**src/rtl/lcd_pkg.sv**
```systemverilog
// Shared constants, receiver state encoding and pixel helper for the LCD DE-mode path.
package lcd_pkg;

  localparam int LCD_WIDTH  = 640;
  localparam int LCD_HEIGHT = 480;
  localparam int H_BLANKING = 160;
  localparam int V_BLANKING = 45;
  localparam int LCD_CW     = 10;

  localparam logic [1:0] ST_SEARCH = 2'd0;
  localparam logic [1:0] ST_VBLANK = 2'd1;
  localparam logic [1:0] ST_LINE   = 2'd2;
  localparam logic [1:0] ST_HBLANK = 2'd3;

  function automatic logic [15:0] rgb_sum(input logic [23:0] p);
    return {8'h00, p[23:16]} + {8'h00, p[15:8]} + {8'h00, p[7:0]};
  endfunction

endpackage

```
**src/rtl/lcd_rx_gap_detector.sv**
```systemverilog
// Saturating count of consecutive DE-low samples; gap_hit marks the sample that
// brings the count to THRESH, so it fires exactly once per blanking gap.
module lcd_rx_gap_detector #(
  parameter int THRESH = 1000
) (
  input  logic clk,
  input  logic rst_n,
  input  logic de,
  output logic gap_hit
);

  localparam int GW = $clog2(THRESH + 1);
  localparam logic [GW-1:0] SAT_VAL = GW'(THRESH);
  localparam logic [GW-1:0] HIT_VAL = GW'(THRESH - 1);

  logic [GW-1:0] cnt;

  // Low-run counter, cleared by any active sample.
  always_ff @(posedge clk or negedge rst_n) begin
    if (!rst_n) begin
      cnt <= '0;
    end else if (de) begin
      cnt <= '0;
    end else if (cnt != SAT_VAL) begin
      cnt <= cnt + GW'(1);
    end
  end

  // Hit on the low sample that completes the threshold.
  always_comb begin
    gap_hit = 1'b0;
    if (!de && (cnt == HIT_VAL)) begin
      gap_hit = 1'b1;
    end else begin
      gap_hit = 1'b0;
    end
  end

endmodule

```
**src/rtl/lcd_de_rx.sv**
```systemverilog
// DE-only RGB receiver: recovers frame/line timing, coordinates and geometry errors.
// Optional frame checksum enabled by defining LCD_RX_CHECKSUM_EN.
module lcd_de_rx
  import lcd_pkg::*;
#(
  parameter int EXP_WIDTH     = LCD_WIDTH,
  parameter int EXP_HEIGHT    = LCD_HEIGHT,
  parameter int VBLANK_THRESH = 1000,
  parameter int CW            = LCD_CW
) (
  input  logic          clk,
  input  logic          rst_n,
  input  logic          de,
  input  logic [23:0]   rgb_in,
  output logic          pix_valid,
  output logic [23:0]   pix_rgb,
  output logic [CW-1:0] pix_x,
  output logic [CW-1:0] pix_y,
  output logic          sof,
  output logic          line_done,
  output logic          frame_done,
  output logic [CW-1:0] meas_width,
  output logic [CW-1:0] meas_height,
  output logic          err_line,
  output logic          err_frame,
  output logic          locked,
  output logic [15:0]   frame_sum
);

  localparam logic [CW-1:0] CNT_MAX = {CW{1'b1}};
  localparam logic [CW-1:0] EXP_W   = CW'(EXP_WIDTH);
  localparam logic [CW-1:0] EXP_H   = CW'(EXP_HEIGHT);

  logic [1:0]    state;
  logic [CW-1:0] x;
  logic [CW-1:0] y;
  logic          frame_bad;
  logic          gap_hit;

  function automatic logic [CW-1:0] sat_inc(input logic [CW-1:0] v);
    if (v == CNT_MAX) begin
      return v;
    end else begin
      return v + CW'(1);
    end
  endfunction

  lcd_rx_gap_detector #(
    .THRESH (VBLANK_THRESH)
  ) u_gap (
    .clk     (clk),
    .rst_n   (rst_n),
    .de      (de),
    .gap_hit (gap_hit)
  );

  // Receiver FSM with registered pixel, strobe and measurement outputs.
  always_ff @(posedge clk or negedge rst_n) begin
    if (!rst_n) begin
      state       <= ST_SEARCH;
      x           <= '0;
      y           <= '0;
      frame_bad   <= 1'b0;
      pix_valid   <= 1'b0;
      pix_rgb     <= 24'h000000;
      pix_x       <= '0;
      pix_y       <= '0;
      sof         <= 1'b0;
      line_done   <= 1'b0;
      frame_done  <= 1'b0;
      meas_width  <= '0;
      meas_height <= '0;
      err_line    <= 1'b0;
      err_frame   <= 1'b0;
      locked      <= 1'b0;
    end else begin
      pix_valid  <= 1'b0;
      pix_rgb    <= 24'h000000;
      sof        <= 1'b0;
      line_done  <= 1'b0;
      frame_done <= 1'b0;
      err_line   <= 1'b0;
      err_frame  <= 1'b0;
      case (state)
        ST_SEARCH: begin
          if (gap_hit) begin
            state <= ST_VBLANK;
          end
        end
        ST_VBLANK: begin
          if (de) begin
            state     <= ST_LINE;
            pix_valid <= 1'b1;
            pix_rgb   <= rgb_in;
            pix_x     <= '0;
            pix_y     <= '0;
            sof       <= 1'b1;
            x         <= CW'(1);
            y         <= '0;
            frame_bad <= 1'b0;
          end
        end
        ST_LINE: begin
          if (de) begin
            pix_valid <= 1'b1;
            pix_rgb   <= rgb_in;
            pix_x     <= x;
            pix_y     <= y;
            x         <= sat_inc(x);
          end else begin
            state      <= ST_HBLANK;
            line_done  <= 1'b1;
            meas_width <= x;
            x          <= '0;
            y          <= sat_inc(y);
            if (x != EXP_W) begin
              err_line  <= 1'b1;
              locked    <= 1'b0;
              frame_bad <= 1'b1;
            end
          end
        end
        ST_HBLANK: begin
          if (de) begin
            state     <= ST_LINE;
            pix_valid <= 1'b1;
            pix_rgb   <= rgb_in;
            pix_x     <= '0;
            pix_y     <= y;
            x         <= CW'(1);
          end else if (gap_hit) begin
            state       <= ST_VBLANK;
            frame_done  <= 1'b1;
            meas_height <= y;
            if (y != EXP_H) begin
              err_frame <= 1'b1;
              locked    <= 1'b0;
            end else begin
              locked <= ~frame_bad;
            end
          end
        end
        default: begin
          state <= ST_SEARCH;
        end
      endcase
    end
  end

`ifdef LCD_RX_CHECKSUM_EN
  logic        take_first;
  logic        take_pix;
  logic        take_end;
  logic [15:0] acc;

  // Decode the FSM transitions that drive the accumulator.
  always_comb begin
    take_first = 1'b0;
    take_pix   = 1'b0;
    take_end   = 1'b0;
    if (de) begin
      take_first = (state == ST_VBLANK);
      take_pix   = (state == ST_LINE) || (state == ST_HBLANK);
    end else begin
      take_end = (state == ST_HBLANK) && gap_hit;
    end
  end

  // Per-frame channel-sum accumulator, restarted by the first pixel of a frame.
  always_ff @(posedge clk or negedge rst_n) begin
    if (!rst_n) begin
      acc       <= 16'h0000;
      frame_sum <= 16'h0000;
    end else begin
      if (take_first) begin
        acc <= rgb_sum(rgb_in);
      end else if (take_pix) begin
        acc <= acc + rgb_sum(rgb_in);
      end
      if (take_end) begin
        frame_sum <= acc;
      end
    end
  end
`else
  assign frame_sum = 16'h0000;
`endif

endmodule

```
**config.mk**
```make
export PLATFORM = asap7
export DESIGN_NAME = lcd_de_rx
export DESIGN_NICKNAME = d
export VERILOG_FILES = /design/src/rtl/lcd_pkg.sv /design/src/rtl/lcd_rx_gap_detector.sv /design/src/rtl/lcd_de_rx.sv
export SDC_FILE = /design/constraint.sdc
export NUM_CORES = 1
export LEC_CHECK = 0
export ABC_AREA = 1
export BUFFER_PORTS_ARGS = -buffer_cell BUFx2_ASAP7_75t_R
export CAP_MARGIN = 20
export CORE_MARGIN = 0.5
export CORE_UTILIZATION = 30
export CORNER = TC
export DETAILED_ROUTE_END_ITERATION = 8
export HOLD_SLACK_MARGIN = 10.0
export PLACE_DENSITY_LB_ADDON = 0.15
export REMOVE_ABC_BUFFERS = 1
export SKIP_CTS_REPAIR_TIMING = 1
export SYNTH_ARGS = -nofsm -noshare
export SYNTH_HDL_FRONTEND = slang
export SYNTH_SLANG_ARGS = --single-unit
```
**constraint.sdc**
```tcl
# times in ps, capacitances in fF
create_clock -name clk -period 430 [get_ports clk]
set_input_delay 64.5 -clock clk [delete_from_list [all_inputs] [get_ports clk]]
set_output_delay 64.5 -clock clk [all_outputs]
set_load 0.5 [all_outputs]
```
**asap7_excerpts/config.mk**
```make
# Some lines of asap7/config.mk
# A value set with ?= is a default, which the design's own settings replace.
export DONT_USE_CELLS          = *x1p*_ASAP7* *xp*_ASAP7*
export DONT_USE_CELLS          += SDF* ICG*
export IO_PLACER_H             ?= M4
export IO_PLACER_V             ?= M5
export PLACE_DENSITY ?= 0.60
export MIN_ROUTING_LAYER       ?= M2
export MIN_CLK_ROUTING_LAYER   ?= M4
export MAX_ROUTING_LAYER       ?= M7
```
**asap7_excerpts/tech.lef**
```lef
# Some lines of asap7/lef/asap7_tech_1x_201209.lef
LAYER M2
  TYPE ROUTING ;
  DIRECTION HORIZONTAL ;
  WIDTH 0.018 ;
  PITCH 0.045 0.036 ;
END M2
LAYER M3
  TYPE ROUTING ;
  DIRECTION VERTICAL ;
  PITCH 0.036 ;
  WIDTH 0.018 ;
END M3
LAYER M4
  TYPE ROUTING ;
  DIRECTION HORIZONTAL ;
  PITCH 0.048 ;
  WIDTH 0.024 ;
END M4
LAYER M5
  TYPE ROUTING ;
  DIRECTION VERTICAL ;
  PITCH 0.048 ;
  WIDTH 0.024 ;
END M5
LAYER M6
  TYPE ROUTING ;
  DIRECTION HORIZONTAL ;
  PITCH 0.064 ;
  WIDTH 0.032 ;
END M6
LAYER M7
  TYPE ROUTING ;
  DIRECTION VERTICAL ;
  PITCH 0.064 ;
  WIDTH 0.032 ;
  TYPE ROUTING ;
  DIRECTION VERTICAL ;
END M7
# Some lines of asap7/lef/asap7sc7p5t_28_R_1x_220121a.lef
SITE asap7sc7p5t
  CLASS CORE ;
  SIZE 0.054 BY 0.270 ;
END asap7sc7p5t
```
**asap7_excerpts/setRC.tcl**
```tcl
# Some lines of asap7/setRC.tcl
# kohm/um and fF/um, for estimates until the routed wires are extracted.
set_layer_rc -layer M2 -resistance 4.62311E-02 -capacitance 1.84542E-01
set_layer_rc -layer M3 -resistance 3.63251E-02 -capacitance 1.53955E-01
set_layer_rc -layer M4 -resistance 2.03083E-02 -capacitance 1.89434E-01
set_layer_rc -layer M5 -resistance 1.93005E-02 -capacitance 1.71593E-01
set_layer_rc -layer M6 -resistance 1.18619E-02 -capacitance 1.76146E-01
set_layer_rc -layer M7 -resistance 1.25311E-02 -capacitance 1.47030E-01
set_wire_rc -signal -resistance 3.23151E-02 -capacitance 1.73323E-01
set_wire_rc -clock -resistance 5.13971E-02 -capacitance 1.44549E-01
```
**asap7_excerpts/cells.lib**
```liberty
/* Excerpt of the cell library that the flow read, with its values unchanged. Cells: for some kinds
   of gate, the type with the most instances after synthesis (run 1). It also covers part of the
   worst setup path after synthesis (run 1). Some of that path's arcs have their delay table, with
   only the index points near the path's slews and loads. The other tables are samples, cut to their
   first index points. Units and nominal conditions, the same in each file, are given once.
   Everything else is left out. */
/* asap7/lib/NLDM/asap7sc7p5t_AO_RVT_TT_nldm_211120.lib.gz */
library (asap7sc7p5t_AO_RVT_TT_nldm_211120) {
  delay_model : table_lookup;
  capacitive_load_unit (1,ff);
  leakage_power_unit : "1pW";
  time_unit : "1ps";
  voltage_unit : "1V";
  input_threshold_pct_fall : 50;
  input_threshold_pct_rise : 50;
  nom_temperature : 25;
  nom_voltage : 0.7;
  output_threshold_pct_fall : 50;
  output_threshold_pct_rise : 50;
  slew_lower_threshold_pct_fall : 10;
  slew_lower_threshold_pct_rise : 10;
  slew_upper_threshold_pct_fall : 90;
  slew_upper_threshold_pct_rise : 90;
  operating_conditions (PVT_0P7V_25C) {
    process : 1;
    temperature : 25;
    voltage : 0.7;
  }
  lu_table_template (delay_template_7x7_x1) {
    variable_1 : input_net_transition;
    variable_2 : total_output_net_capacitance;
  }
  cell (AOI21x1_ASAP7_75t_R) {
    area : 0.11664;
    pin (Y) {
      direction : output;
      function : "(!A1 * !B) + (!A2 * !B)";
      timing () {
        related_pin : "A2";
        timing_sense : negative_unate;
        timing_type : combinational;
        cell_rise (delay_template_7x7_x1) {
          index_1 ("20, 40, 80");
          index_2 ("5.76, 11.52, 23.04");
          values ( \
            "33.9947, 56.2696, 100.784", \
            "39.3208, 61.6117, 106.311", \
            "48.9634, 72.4076, 117.14" \
          );
        }
      }
    }
    pin (A1) {
      direction : input;
      capacitance : 1.11252;
    }
    pin (A2) {
      direction : input;
      capacitance : 0.963289;
    }
    pin (B) {
      direction : input;
      capacitance : 1.13437;
    }
  }
}
/* asap7/lib/NLDM/asap7sc7p5t_INVBUF_RVT_TT_nldm_220122.lib.gz */
library (asap7sc7p5t_INVBUF_RVT_TT_nldm_211120) {
  cell (INVx1_ASAP7_75t_R) {
    area : 0.04374;
    leakage_power () {
      value : 51.1588;
    }
    pin (Y) {
      direction : output;
      function : "!A";
    }
    pin (A) {
      direction : input;
      capacitance : 0.619928;
    }
  }
}
/* asap7/lib/NLDM/asap7sc7p5t_SEQ_RVT_TT_nldm_220123.lib */
library (asap7sc7p5t_SEQ_RVT_TT_nldm_220123) {
  lu_table_template (delay_template_7x7) {
    variable_1 : input_net_transition;
    variable_2 : total_output_net_capacitance;
  }
  power_lut_template (passive_power_template_7x1) {
    variable_1 : input_transition_time;
  }
  cell (DFFASRHQNx1_ASAP7_75t_R) {
    area : 0.37908;
    leakage_power () {
      value : 288.555;
    }
    pin (QN) {
      direction : output;
      function : "IQN";
      timing () {
        related_pin : "CLK";
        timing_sense : non_unate;
        timing_type : rising_edge;
        cell_rise (delay_template_7x7) {
          index_1 ("5, 10");
          index_2 ("1.44, 2.88, 5.76, 11.52");
          values ( \
            "56.4726, 65.0016, 79.1087, 103.387", \
            "58.1956, 66.7304, 80.8384, 105.117" \
          );
        }
      }
    }
    pin (CLK) {
      direction : input;
      capacitance : 0.462899;
      internal_power () {
        when : "(!D * !RESETN * !SETN * !QN)";
        rise_power (passive_power_template_7x1) {
          index_1 ("5, 10");
          values ( \
            "0.267014, 0.264108" \
          );
        }
      }
    }
    pin (D) {
      direction : input;
      capacitance : 0.561679;
    }
    pin (RESETN) {
      direction : input;
      capacitance : 0.73979;
    }
    pin (SETN) {
      direction : input;
      capacitance : 1.07945;
    }
    ff (IQN,IQNN) {
      clear : "!SETN";
      clocked_on : "CLK";
      next_state : "!D";
      preset : "!RESETN";
    }
  }
}
/* asap7/lib/NLDM/asap7sc7p5t_SIMPLE_RVT_TT_nldm_211120.lib.gz */
library (asap7sc7p5t_SIMPLE_RVT_TT_nldm_211120) {
  lu_table_template (delay_template_7x7_x1) {
    variable_1 : input_net_transition;
    variable_2 : total_output_net_capacitance;
  }
  cell (AND3x1_ASAP7_75t_R) {
    area : 0.08748;
    leakage_power () {
      value : 100.76;
    }
    pin (Y) {
      direction : output;
      function : "(A * B * C)";
    }
    pin (A) {
      direction : input;
      capacitance : 0.589755;
    }
    pin (B) {
      direction : input;
      capacitance : 0.553015;
    }
    pin (C) {
      direction : input;
      capacitance : 0.55229;
    }
  }
  cell (NAND2x1_ASAP7_75t_R) {
    area : 0.08748;
    leakage_power () {
      value : 91.2355;
    }
    pin (Y) {
      direction : output;
      function : "(!A) + (!B)";
      timing () {
        related_pin : "A";
        timing_sense : negative_unate;
        timing_type : combinational;
        cell_rise (delay_template_7x7_x1) {
          index_1 ("20, 40, 80");
          index_2 ("0.72, 1.44");
          values ( \
            "15.7507, 18.7545", \
            "21.3315, 25.3203", \
            "29.1912, 34.8475" \
          );
        }
      }
      timing () {
        related_pin : "B";
        timing_sense : negative_unate;
        timing_type : combinational;
        cell_fall (delay_template_7x7_x1) {
          index_1 ("20, 40, 80");
          index_2 ("0.72, 1.44");
          values ( \
            "10.2158, 13.1088", \
            "12.9037, 16.8992", \
            "15.9811, 21.3879" \
          );
        }
      }
    }
    pin (A) {
      direction : input;
      capacitance : 0.990183;
    }
    pin (B) {
      direction : input;
      capacitance : 0.990331;
    }
  }
  cell (NAND3x1_ASAP7_75t_R) {
    area : 0.16038;
    pin (Y) {
      direction : output;
      function : "(!A) + (!B) + (!C)";
      timing () {
        related_pin : "C";
        timing_sense : negative_unate;
        timing_type : combinational;
        cell_rise (delay_template_7x7_x1) {
          index_1 ("10, 20, 40");
          index_2 ("1.44, 2.88, 5.76");
          values ( \
            "19.0814, 24.9986, 36.5961", \
            "22.6392, 28.6298, 40.2917", \
            "30.1082, 36.1532, 47.869" \
          );
        }
      }
    }
    pin (A) {
      direction : input;
      capacitance : 1.29358;
    }
    pin (B) {
      direction : input;
      capacitance : 1.26033;
    }
    pin (C) {
      direction : input;
      capacitance : 1.208;
    }
  }
  cell (NOR3x1_ASAP7_75t_R) {
    area : 0.16038;
    pin (Y) {
      direction : output;
      function : "(!A * !B * !C)";
      timing () {
        related_pin : "A";
        timing_sense : negative_unate;
        timing_type : combinational;
        cell_fall (delay_template_7x7_x1) {
          index_1 ("40, 80");
          index_2 ("0.72, 1.44, 2.88");
          values ( \
            "17.0193, 21.0426, 27.5127", \
            "22.5826, 27.9896, 36.6271" \
          );
        }
      }
    }
    pin (A) {
      direction : input;
      capacitance : 1.31584;
    }
    pin (B) {
      direction : input;
      capacitance : 1.27821;
    }
    pin (C) {
      direction : input;
      capacitance : 1.2352;
    }
  }
}
```
* The excerpt's cells in the synthesized netlist (run 1) *
instances and area
  cell type         count  total area (sq um)
  INVx1             110    4.811
  DFFASRHQNx1       104    39.424
  NAND2x1           50     4.374
  AND3x1            42     3.674
  AOI21x1           9      1.050
  NAND3x1           7      1.123
  NOR3x1            3      0.481
  other types (24)  197    20.164
  all cells         522    75.102

* Slew, load and delay along the worst setup path after synthesis (run 1) *
OpenSTA, ideal clock, no wires.

start of the path
  path kind = register to register
  clock arrival at the launching flip-flop = 0.0 ps

arc by arc
  cell type    pins     edges       slew at the input (ps)  load capacitance (fF)  cell delay (ps)  output arrival (ps)
  DFFASRHQNx1  CLK->QN  rise->rise  0.0                     4.75                   72.5             72.5
  NOR2x1       A->Y     rise->fall  54.9                    2.14                   28.1             100.6
  NAND3x1      C->Y     fall->rise  29.6                    3.17                   33.4             134.0
  NOR3x1       A->Y     rise->fall  42.9                    1.98                   24.0             158.0
  AOI21x1      A2->Y    fall->rise  26.1                    8.27                   45.3             203.4
  NAND2x1      B->Y     rise->fall  77.5                    0.95                   17.5             220.9
  NAND2x1      A->Y     fall->rise  22.2                    0.56                   15.7             236.6

at the end point
  arrival time = 236.6 ps
  required time = 406.1 ps
  path slack = 169.5 ps

==> summary.txt, run 1 <==
run status: complete, no violations
Vias/cell: 5.76
share of cells above drive strength 1: 23.5%
ys async rst share: 100%
clk sinks: 104
vias in the first global route: 4,747
CTS HTree Levels: 3
via count: 4,934
Yosys cell types: 31
core area: 247 µm²
Die Y: 16.8 µm
Synth Cell Area: 75.1 µm²
GRT overflow: 0
Syn Area/Cell: 0.144 µm²
final hold slack: 15.5 ps
CTS tree: done
Worst IR Drop VDD: 0.00177 V
IO buf count: 97
warnings from Yosys: 1
area delta synth->final: 21.6%
pre-CTS setup slack: 88.9 ps
Synth area leader: DFFASRHQNx1
achievable frequency: 3010 MHz
design area: 91.3 µm²
Slew headroom: 52.7%
maxcap violations: 0
Final WS setup: 97.4 ps
Detailed Route WL: 1460 µm
RSZ-0062 raised after global routing: false
CP max FO: 15
die area: 283 µm²
Tmin final: 333 ps
antenna-violating nets left: 0
part of the cycle the worst path needs: 77.4%
Clock transition at path regs: 29 ps
Top Ports: 114
Layout Skew: 5.74 ps
Most used DFF post-synth: DFFASRHQNx1
Static Leak: 0.0595 µW
aggregate global-route resource usage: 6.43%
clk root buf: BUFx4
Tightest Pin Transition: 151 ps
PwrDens: 4650 mW/mm²
most frequent cells after synthesis: INVx1 (110), DFFASRHQNx1 (104), NAND2x1 (50), AND3x1 (42), NOR2x1 (36)
DRC Markers: 0
initial DRC count: 110
placed inst area: 87.8 µm²
synthesized flop and latch total: 104
Setup CP Type: flop to flop
Num CTS Buffers: 9
initial core utilization: 30.4%
cells after synthesis: 522
Yosys top cell area share: 52.5%
row cnt: 58
CP Capture Type: flop
Final nets: 765
Worst Setup Start Kind: flop
crit path DAT: 381 ps
Antenna diodes: 0
Hold Path Class: input pin to asynchronous set/reset pin
overall die width: 16.8 µm
Skew-Pair Late Insertion Delay: 68 ps
First-pass DRT Iterations: 3
DPL Wire Length: 1060 µm
Clock Path Buffers: 2
Setup TNS Final: 0 ps
count leader, synth: INVx1
first-pass GRT wire length: 2320 µm
Setup-failing EPs final: 0
Final Hold Violating Endpoints: 0
WL/cell: 1.70 µm
Final GP Congestion: 0.549
largest net degree at the start of global routing: 75
required time worst endpoint: 478 ps
Slew Limit Fails: 0
top cells by area, synth: DFFASRHQNx1 (52%), INVx1 (6.4%), NAND2x1 (5.8%), AND3x1 (4.9%), OAI21x1 (4.7%)
register area share after synthesis: 52.5%
final cells by class:
class | count | area, µm²
Fill cell | 1285 | 156
Sequential cell | 104 | 39.4
Multi-Input combinational cell | 260 | 26.8
Timing Repair Buffer | 129 | 9.64
Tie cell | 120 | 5.25
Inverter | 114 | 5.10
Tap cell | 116 | 3.38
Clock buffer | 10 | 1.12
Clock inverter | 4 | 0.554
per-stage QoR:
step	total power (µW)	instances	utilization [%]
global placement	279	818	35.6
CTS	427	832	36.2
detailed placement	279	818	35.6
global route	443	857	37.0
finish	424	857	37.0
floorplan	252	598	-
layout by cell type (no fill, tap or decap), types with 4 or more instances in the layout:
master	n
BUFx2	121
INVx1	110
DFFASRHQNx1	104
TIEHIx1	104
NAND2x1	50
AND3x1	42
NOR2x1	36
OAI21x1	30
AO21x1	18
TIELOx1	16
OR3x1	10
AO32x1	10
AOI21x1	9
BUFx4	9
OAI22x1	8
AO22x1	8
NAND3x1	7
OA21x2	6
XOR2x2	6
BUFx3	6
AND2x2	5
NAND2x2	4
NOR2x2	4
where the power goes:
part	total, µW	internal, µW	switching [µW]
Sequential	205	198	7.54
Clock	148	52.6	95.6
Combinational	70.9	27.5	43.3
Total	424	278	146
registers in the layout (all words and copies together), names as in the netlist, 2 cells and up:
signal,flops
meas_width,10
pix_y,10
pix_rgb,24
u_gap.cnt,10
meas_height,10
x,10
y,10
pix_x,10
state,2
worst paths after layout:
check / endpoint / start / cells past startpoint / slack [ps]
worst max-delay path: y[7] / state[1] / 8 / 97
worst max register to register: y[7] / state[1] / 8 / 97
worst min register to register: meas_height[4] / meas_height[4] / 1 / 55
min in group clk: pix_rgb[11] / rgb_in[11] / 3 / 24
worst min-delay path: meas_width[7] / rst_n / 2 / 15
max in group asynchronous: pix_rgb[8] / rst_n / 3 / 299
metal layers:
layer  share of wire [%]  wire (µm)  vias to the layer above  GRT usage, %
M1                     -          -                     1914             -
M2                    40        585                     2747          14.4
M3                    50        735                      199          13.1
M4                   6.0         87                       74          2.03
M5                   3.4         49                        0          1.86
M6                     0          0                        0             0
M7                     0          0                        -             0
cell families (layout without fill, tap and decap cells):
group	after synthesis	after routing	share of synthesized area (%)
buffers and inverters	156	257	11.7
other	2	120	0.116
AOI/OAI and AO/OA	90	90	13.6
and+or+nand+nor	164	164	20.8
DFF	104	104	52.5
xor gates and xnor gates	6	6	1.28
critical path: stages, from the launching register on:
cell and delay [ps]:
DFFASRHQNx1 93, INVx4 26, NAND2x2 44, INVx4 24, AO21x1 30, OAI21x1 26, BUFx6f 40, NAND2x1 15
OAI21x1 9
(Power assumes the default switching activity.)
==> inputs of run 2 (changes only) <==
- clock period: 430 -> 330 ps (I/O delays scaled with it)
==> run 2 against run 1 <==
Global-route usage hardly changed. Power increased by 38%. Die area did not move. Worst hold slack worse by 6.6 ps. Clock skew is 0.58 ps higher. Via count increased by 4.4%. Combinational power up 39%. Critical path depth increased by 1. Sequential share of layout area is 1.5 points lower.
==> summary.txt, run 2 (synthesized netlist as in run 1, its figures left out) <==
run status: complete, no violations
Top Layer Used: M5
largest net degree at the start of global routing: 40
placed inst area: 88.6 µm²
fill count: 1,271
vias in the first global route: 4,670
CP max FO: 18
Final GP Congestion: 0.555
maxcap violations: 0
Final nets: 797
IO buf count: 97
CTS tree: done
overall die width: 16.8 µm
core area: 247 µm²
crit path DAT: 347 ps
Tmin final: 299 ps
Finished Layout Cells: 891
Num CTS Buffers: 9
Final Hold Violating Endpoints: 0
max FFs per register: 24
design area: 94.6 µm²
GRT overflow: 0
Worst IR Drop VDD: 0.00232 V
Power Total: 587 µW
aggregate global-route resource usage: 6.45%
Vias/cell: 5.78
Final WS setup: 30.6 ps
part of the cycle the worst path needs: 90.7%
first-pass GRT wire length: 2340 µm
M2 Routed Length: 611 µm
Detailed Route WL: 1490 µm
most frequent cells in the layout: BUFx2 (145), INVx1 (110), DFFASRHQNx1 (104), TIEHIx1 (104), NAND2x1 (50)
CP Capture Type: flop
Die Y: 16.8 µm
routed length on M4: 98 µm
Worst Setup Start Kind: flop
Skew-Pair Late Insertion Delay: 69 ps
routed wl M3: 730 µm
Worst path max stage delay: 77 ps
row cnt: 58
CTS HTree Levels: 3
required time worst endpoint: 378 ps
antenna-violating nets left: 0
Setup TNS Final: 0 ps
via count: 5,149
PwrDens: 6210 mW/mm²
Layout Skew: 6.33 ps
area of the multi-input gates: 26.8 µm²
Cells after DPL: 826
clk root buf: BUFx4
Clock Path Buffers: 2
RSZ-0062 raised after global routing: false
Slew Limit Fails: 0
die area: 283 µm²
Reg with most FFs: pix_rgb
Clock transition at path regs: 32 ps
Tightest Pin Transition: 135 ps
achievable frequency: 3340 MHz
DRC Markers: 0
Crit-path slowest cell: DFFASRHQNx1
Static Leak: 0.0627 µW
Setup-failing EPs final: 0
cell breakdown of the critical path: INVx4 > NAND2x2 > BUFx3 > NOR2x1 > INVx1 > OAI21x1 > BUFx3 > NAND2x1 > OAI21x1
Sequential cell area: 39.4 µm²
share of cells above drive strength 1: 26.8%
pre-CTS setup slack: 35.9 ps
DPL Wire Length: 1060 µm
WL/cell: 1.67 µm
Setup CP Type: flop to flop
Antenna diodes: 0
Hold Path Class: input pin to asynchronous set/reset pin
Slew headroom: 57.7%
initial DRC count: 75
area delta synth->final: 26.0%
commonest non-fill, non-tap cell in the layout: BUFx2
Top Ports: 114
initial core utilization: 30.4%
First-pass DRT Iterations: 4
clk sinks: 104
## run 2: final timing paths
path | startpoint | to | slack [ps] | depth (start not counted)
min in group clk | rgb_in[16] | pix_rgb[16] | 25 | 4
hold / removal | rst_n | u_gap.cnt[9] | 9 | 2
hold reg to reg | meas_height[5] | meas_height[5] | 55 | 1
max in group asynchronous | rst_n | pix_y[9] | 222 | 3
setup / recovery | state[1] | y[4] | 31 | 9
setup reg to reg | state[1] | y[4] | 31 | 9
## run 2: report_power, final
part | internal [µW] | leakage, µW | total [µW] | switching (µW)
registers | 257 | 0.0164 | 267 | 9.87
logic | 41.1 | 0.0441 | 98.6 | 57.5
clock network | 83.1 | 0.00229 | 221 | 138
## run 2: worst max-delay path: cells and delay by family (launching register included)
kind | cells | cell delay (ps)
simple gates | 3 | 58
buf+inv | 4 | 111
flops | 1 | 77
compound gates | 2 | 23
## run 2: through the flow
stage	hold slack [ps]	utilization, %
CTS	-12.1	36.9
finish	8.85	38.3
global placement	56.6	35.9
global route	10.1	38.3
floorplan	28.3	-
detailed placement	57.3	35.9
## run 2: cell type report
type / instances / share of cell area [%]
repair buffers: 161 / 12.8
multi-input cells: 260 / 28.4
flip-flops and latches: 104 / 41.7
tie cells: 120 / 5.55
clock inverters: 5 / 1.23
well taps: 116 / 3.58
clock buffers: 11 / 1.37
inverters: 114 / 5.39
## run 2: per-layer routing
layer	up-vias	track usage, %
M2	2874	15.3
M5	0	1.55
M4	75	2.28
M3	220	12.6
M6	0	0
M7	-	0
M1	1980	-
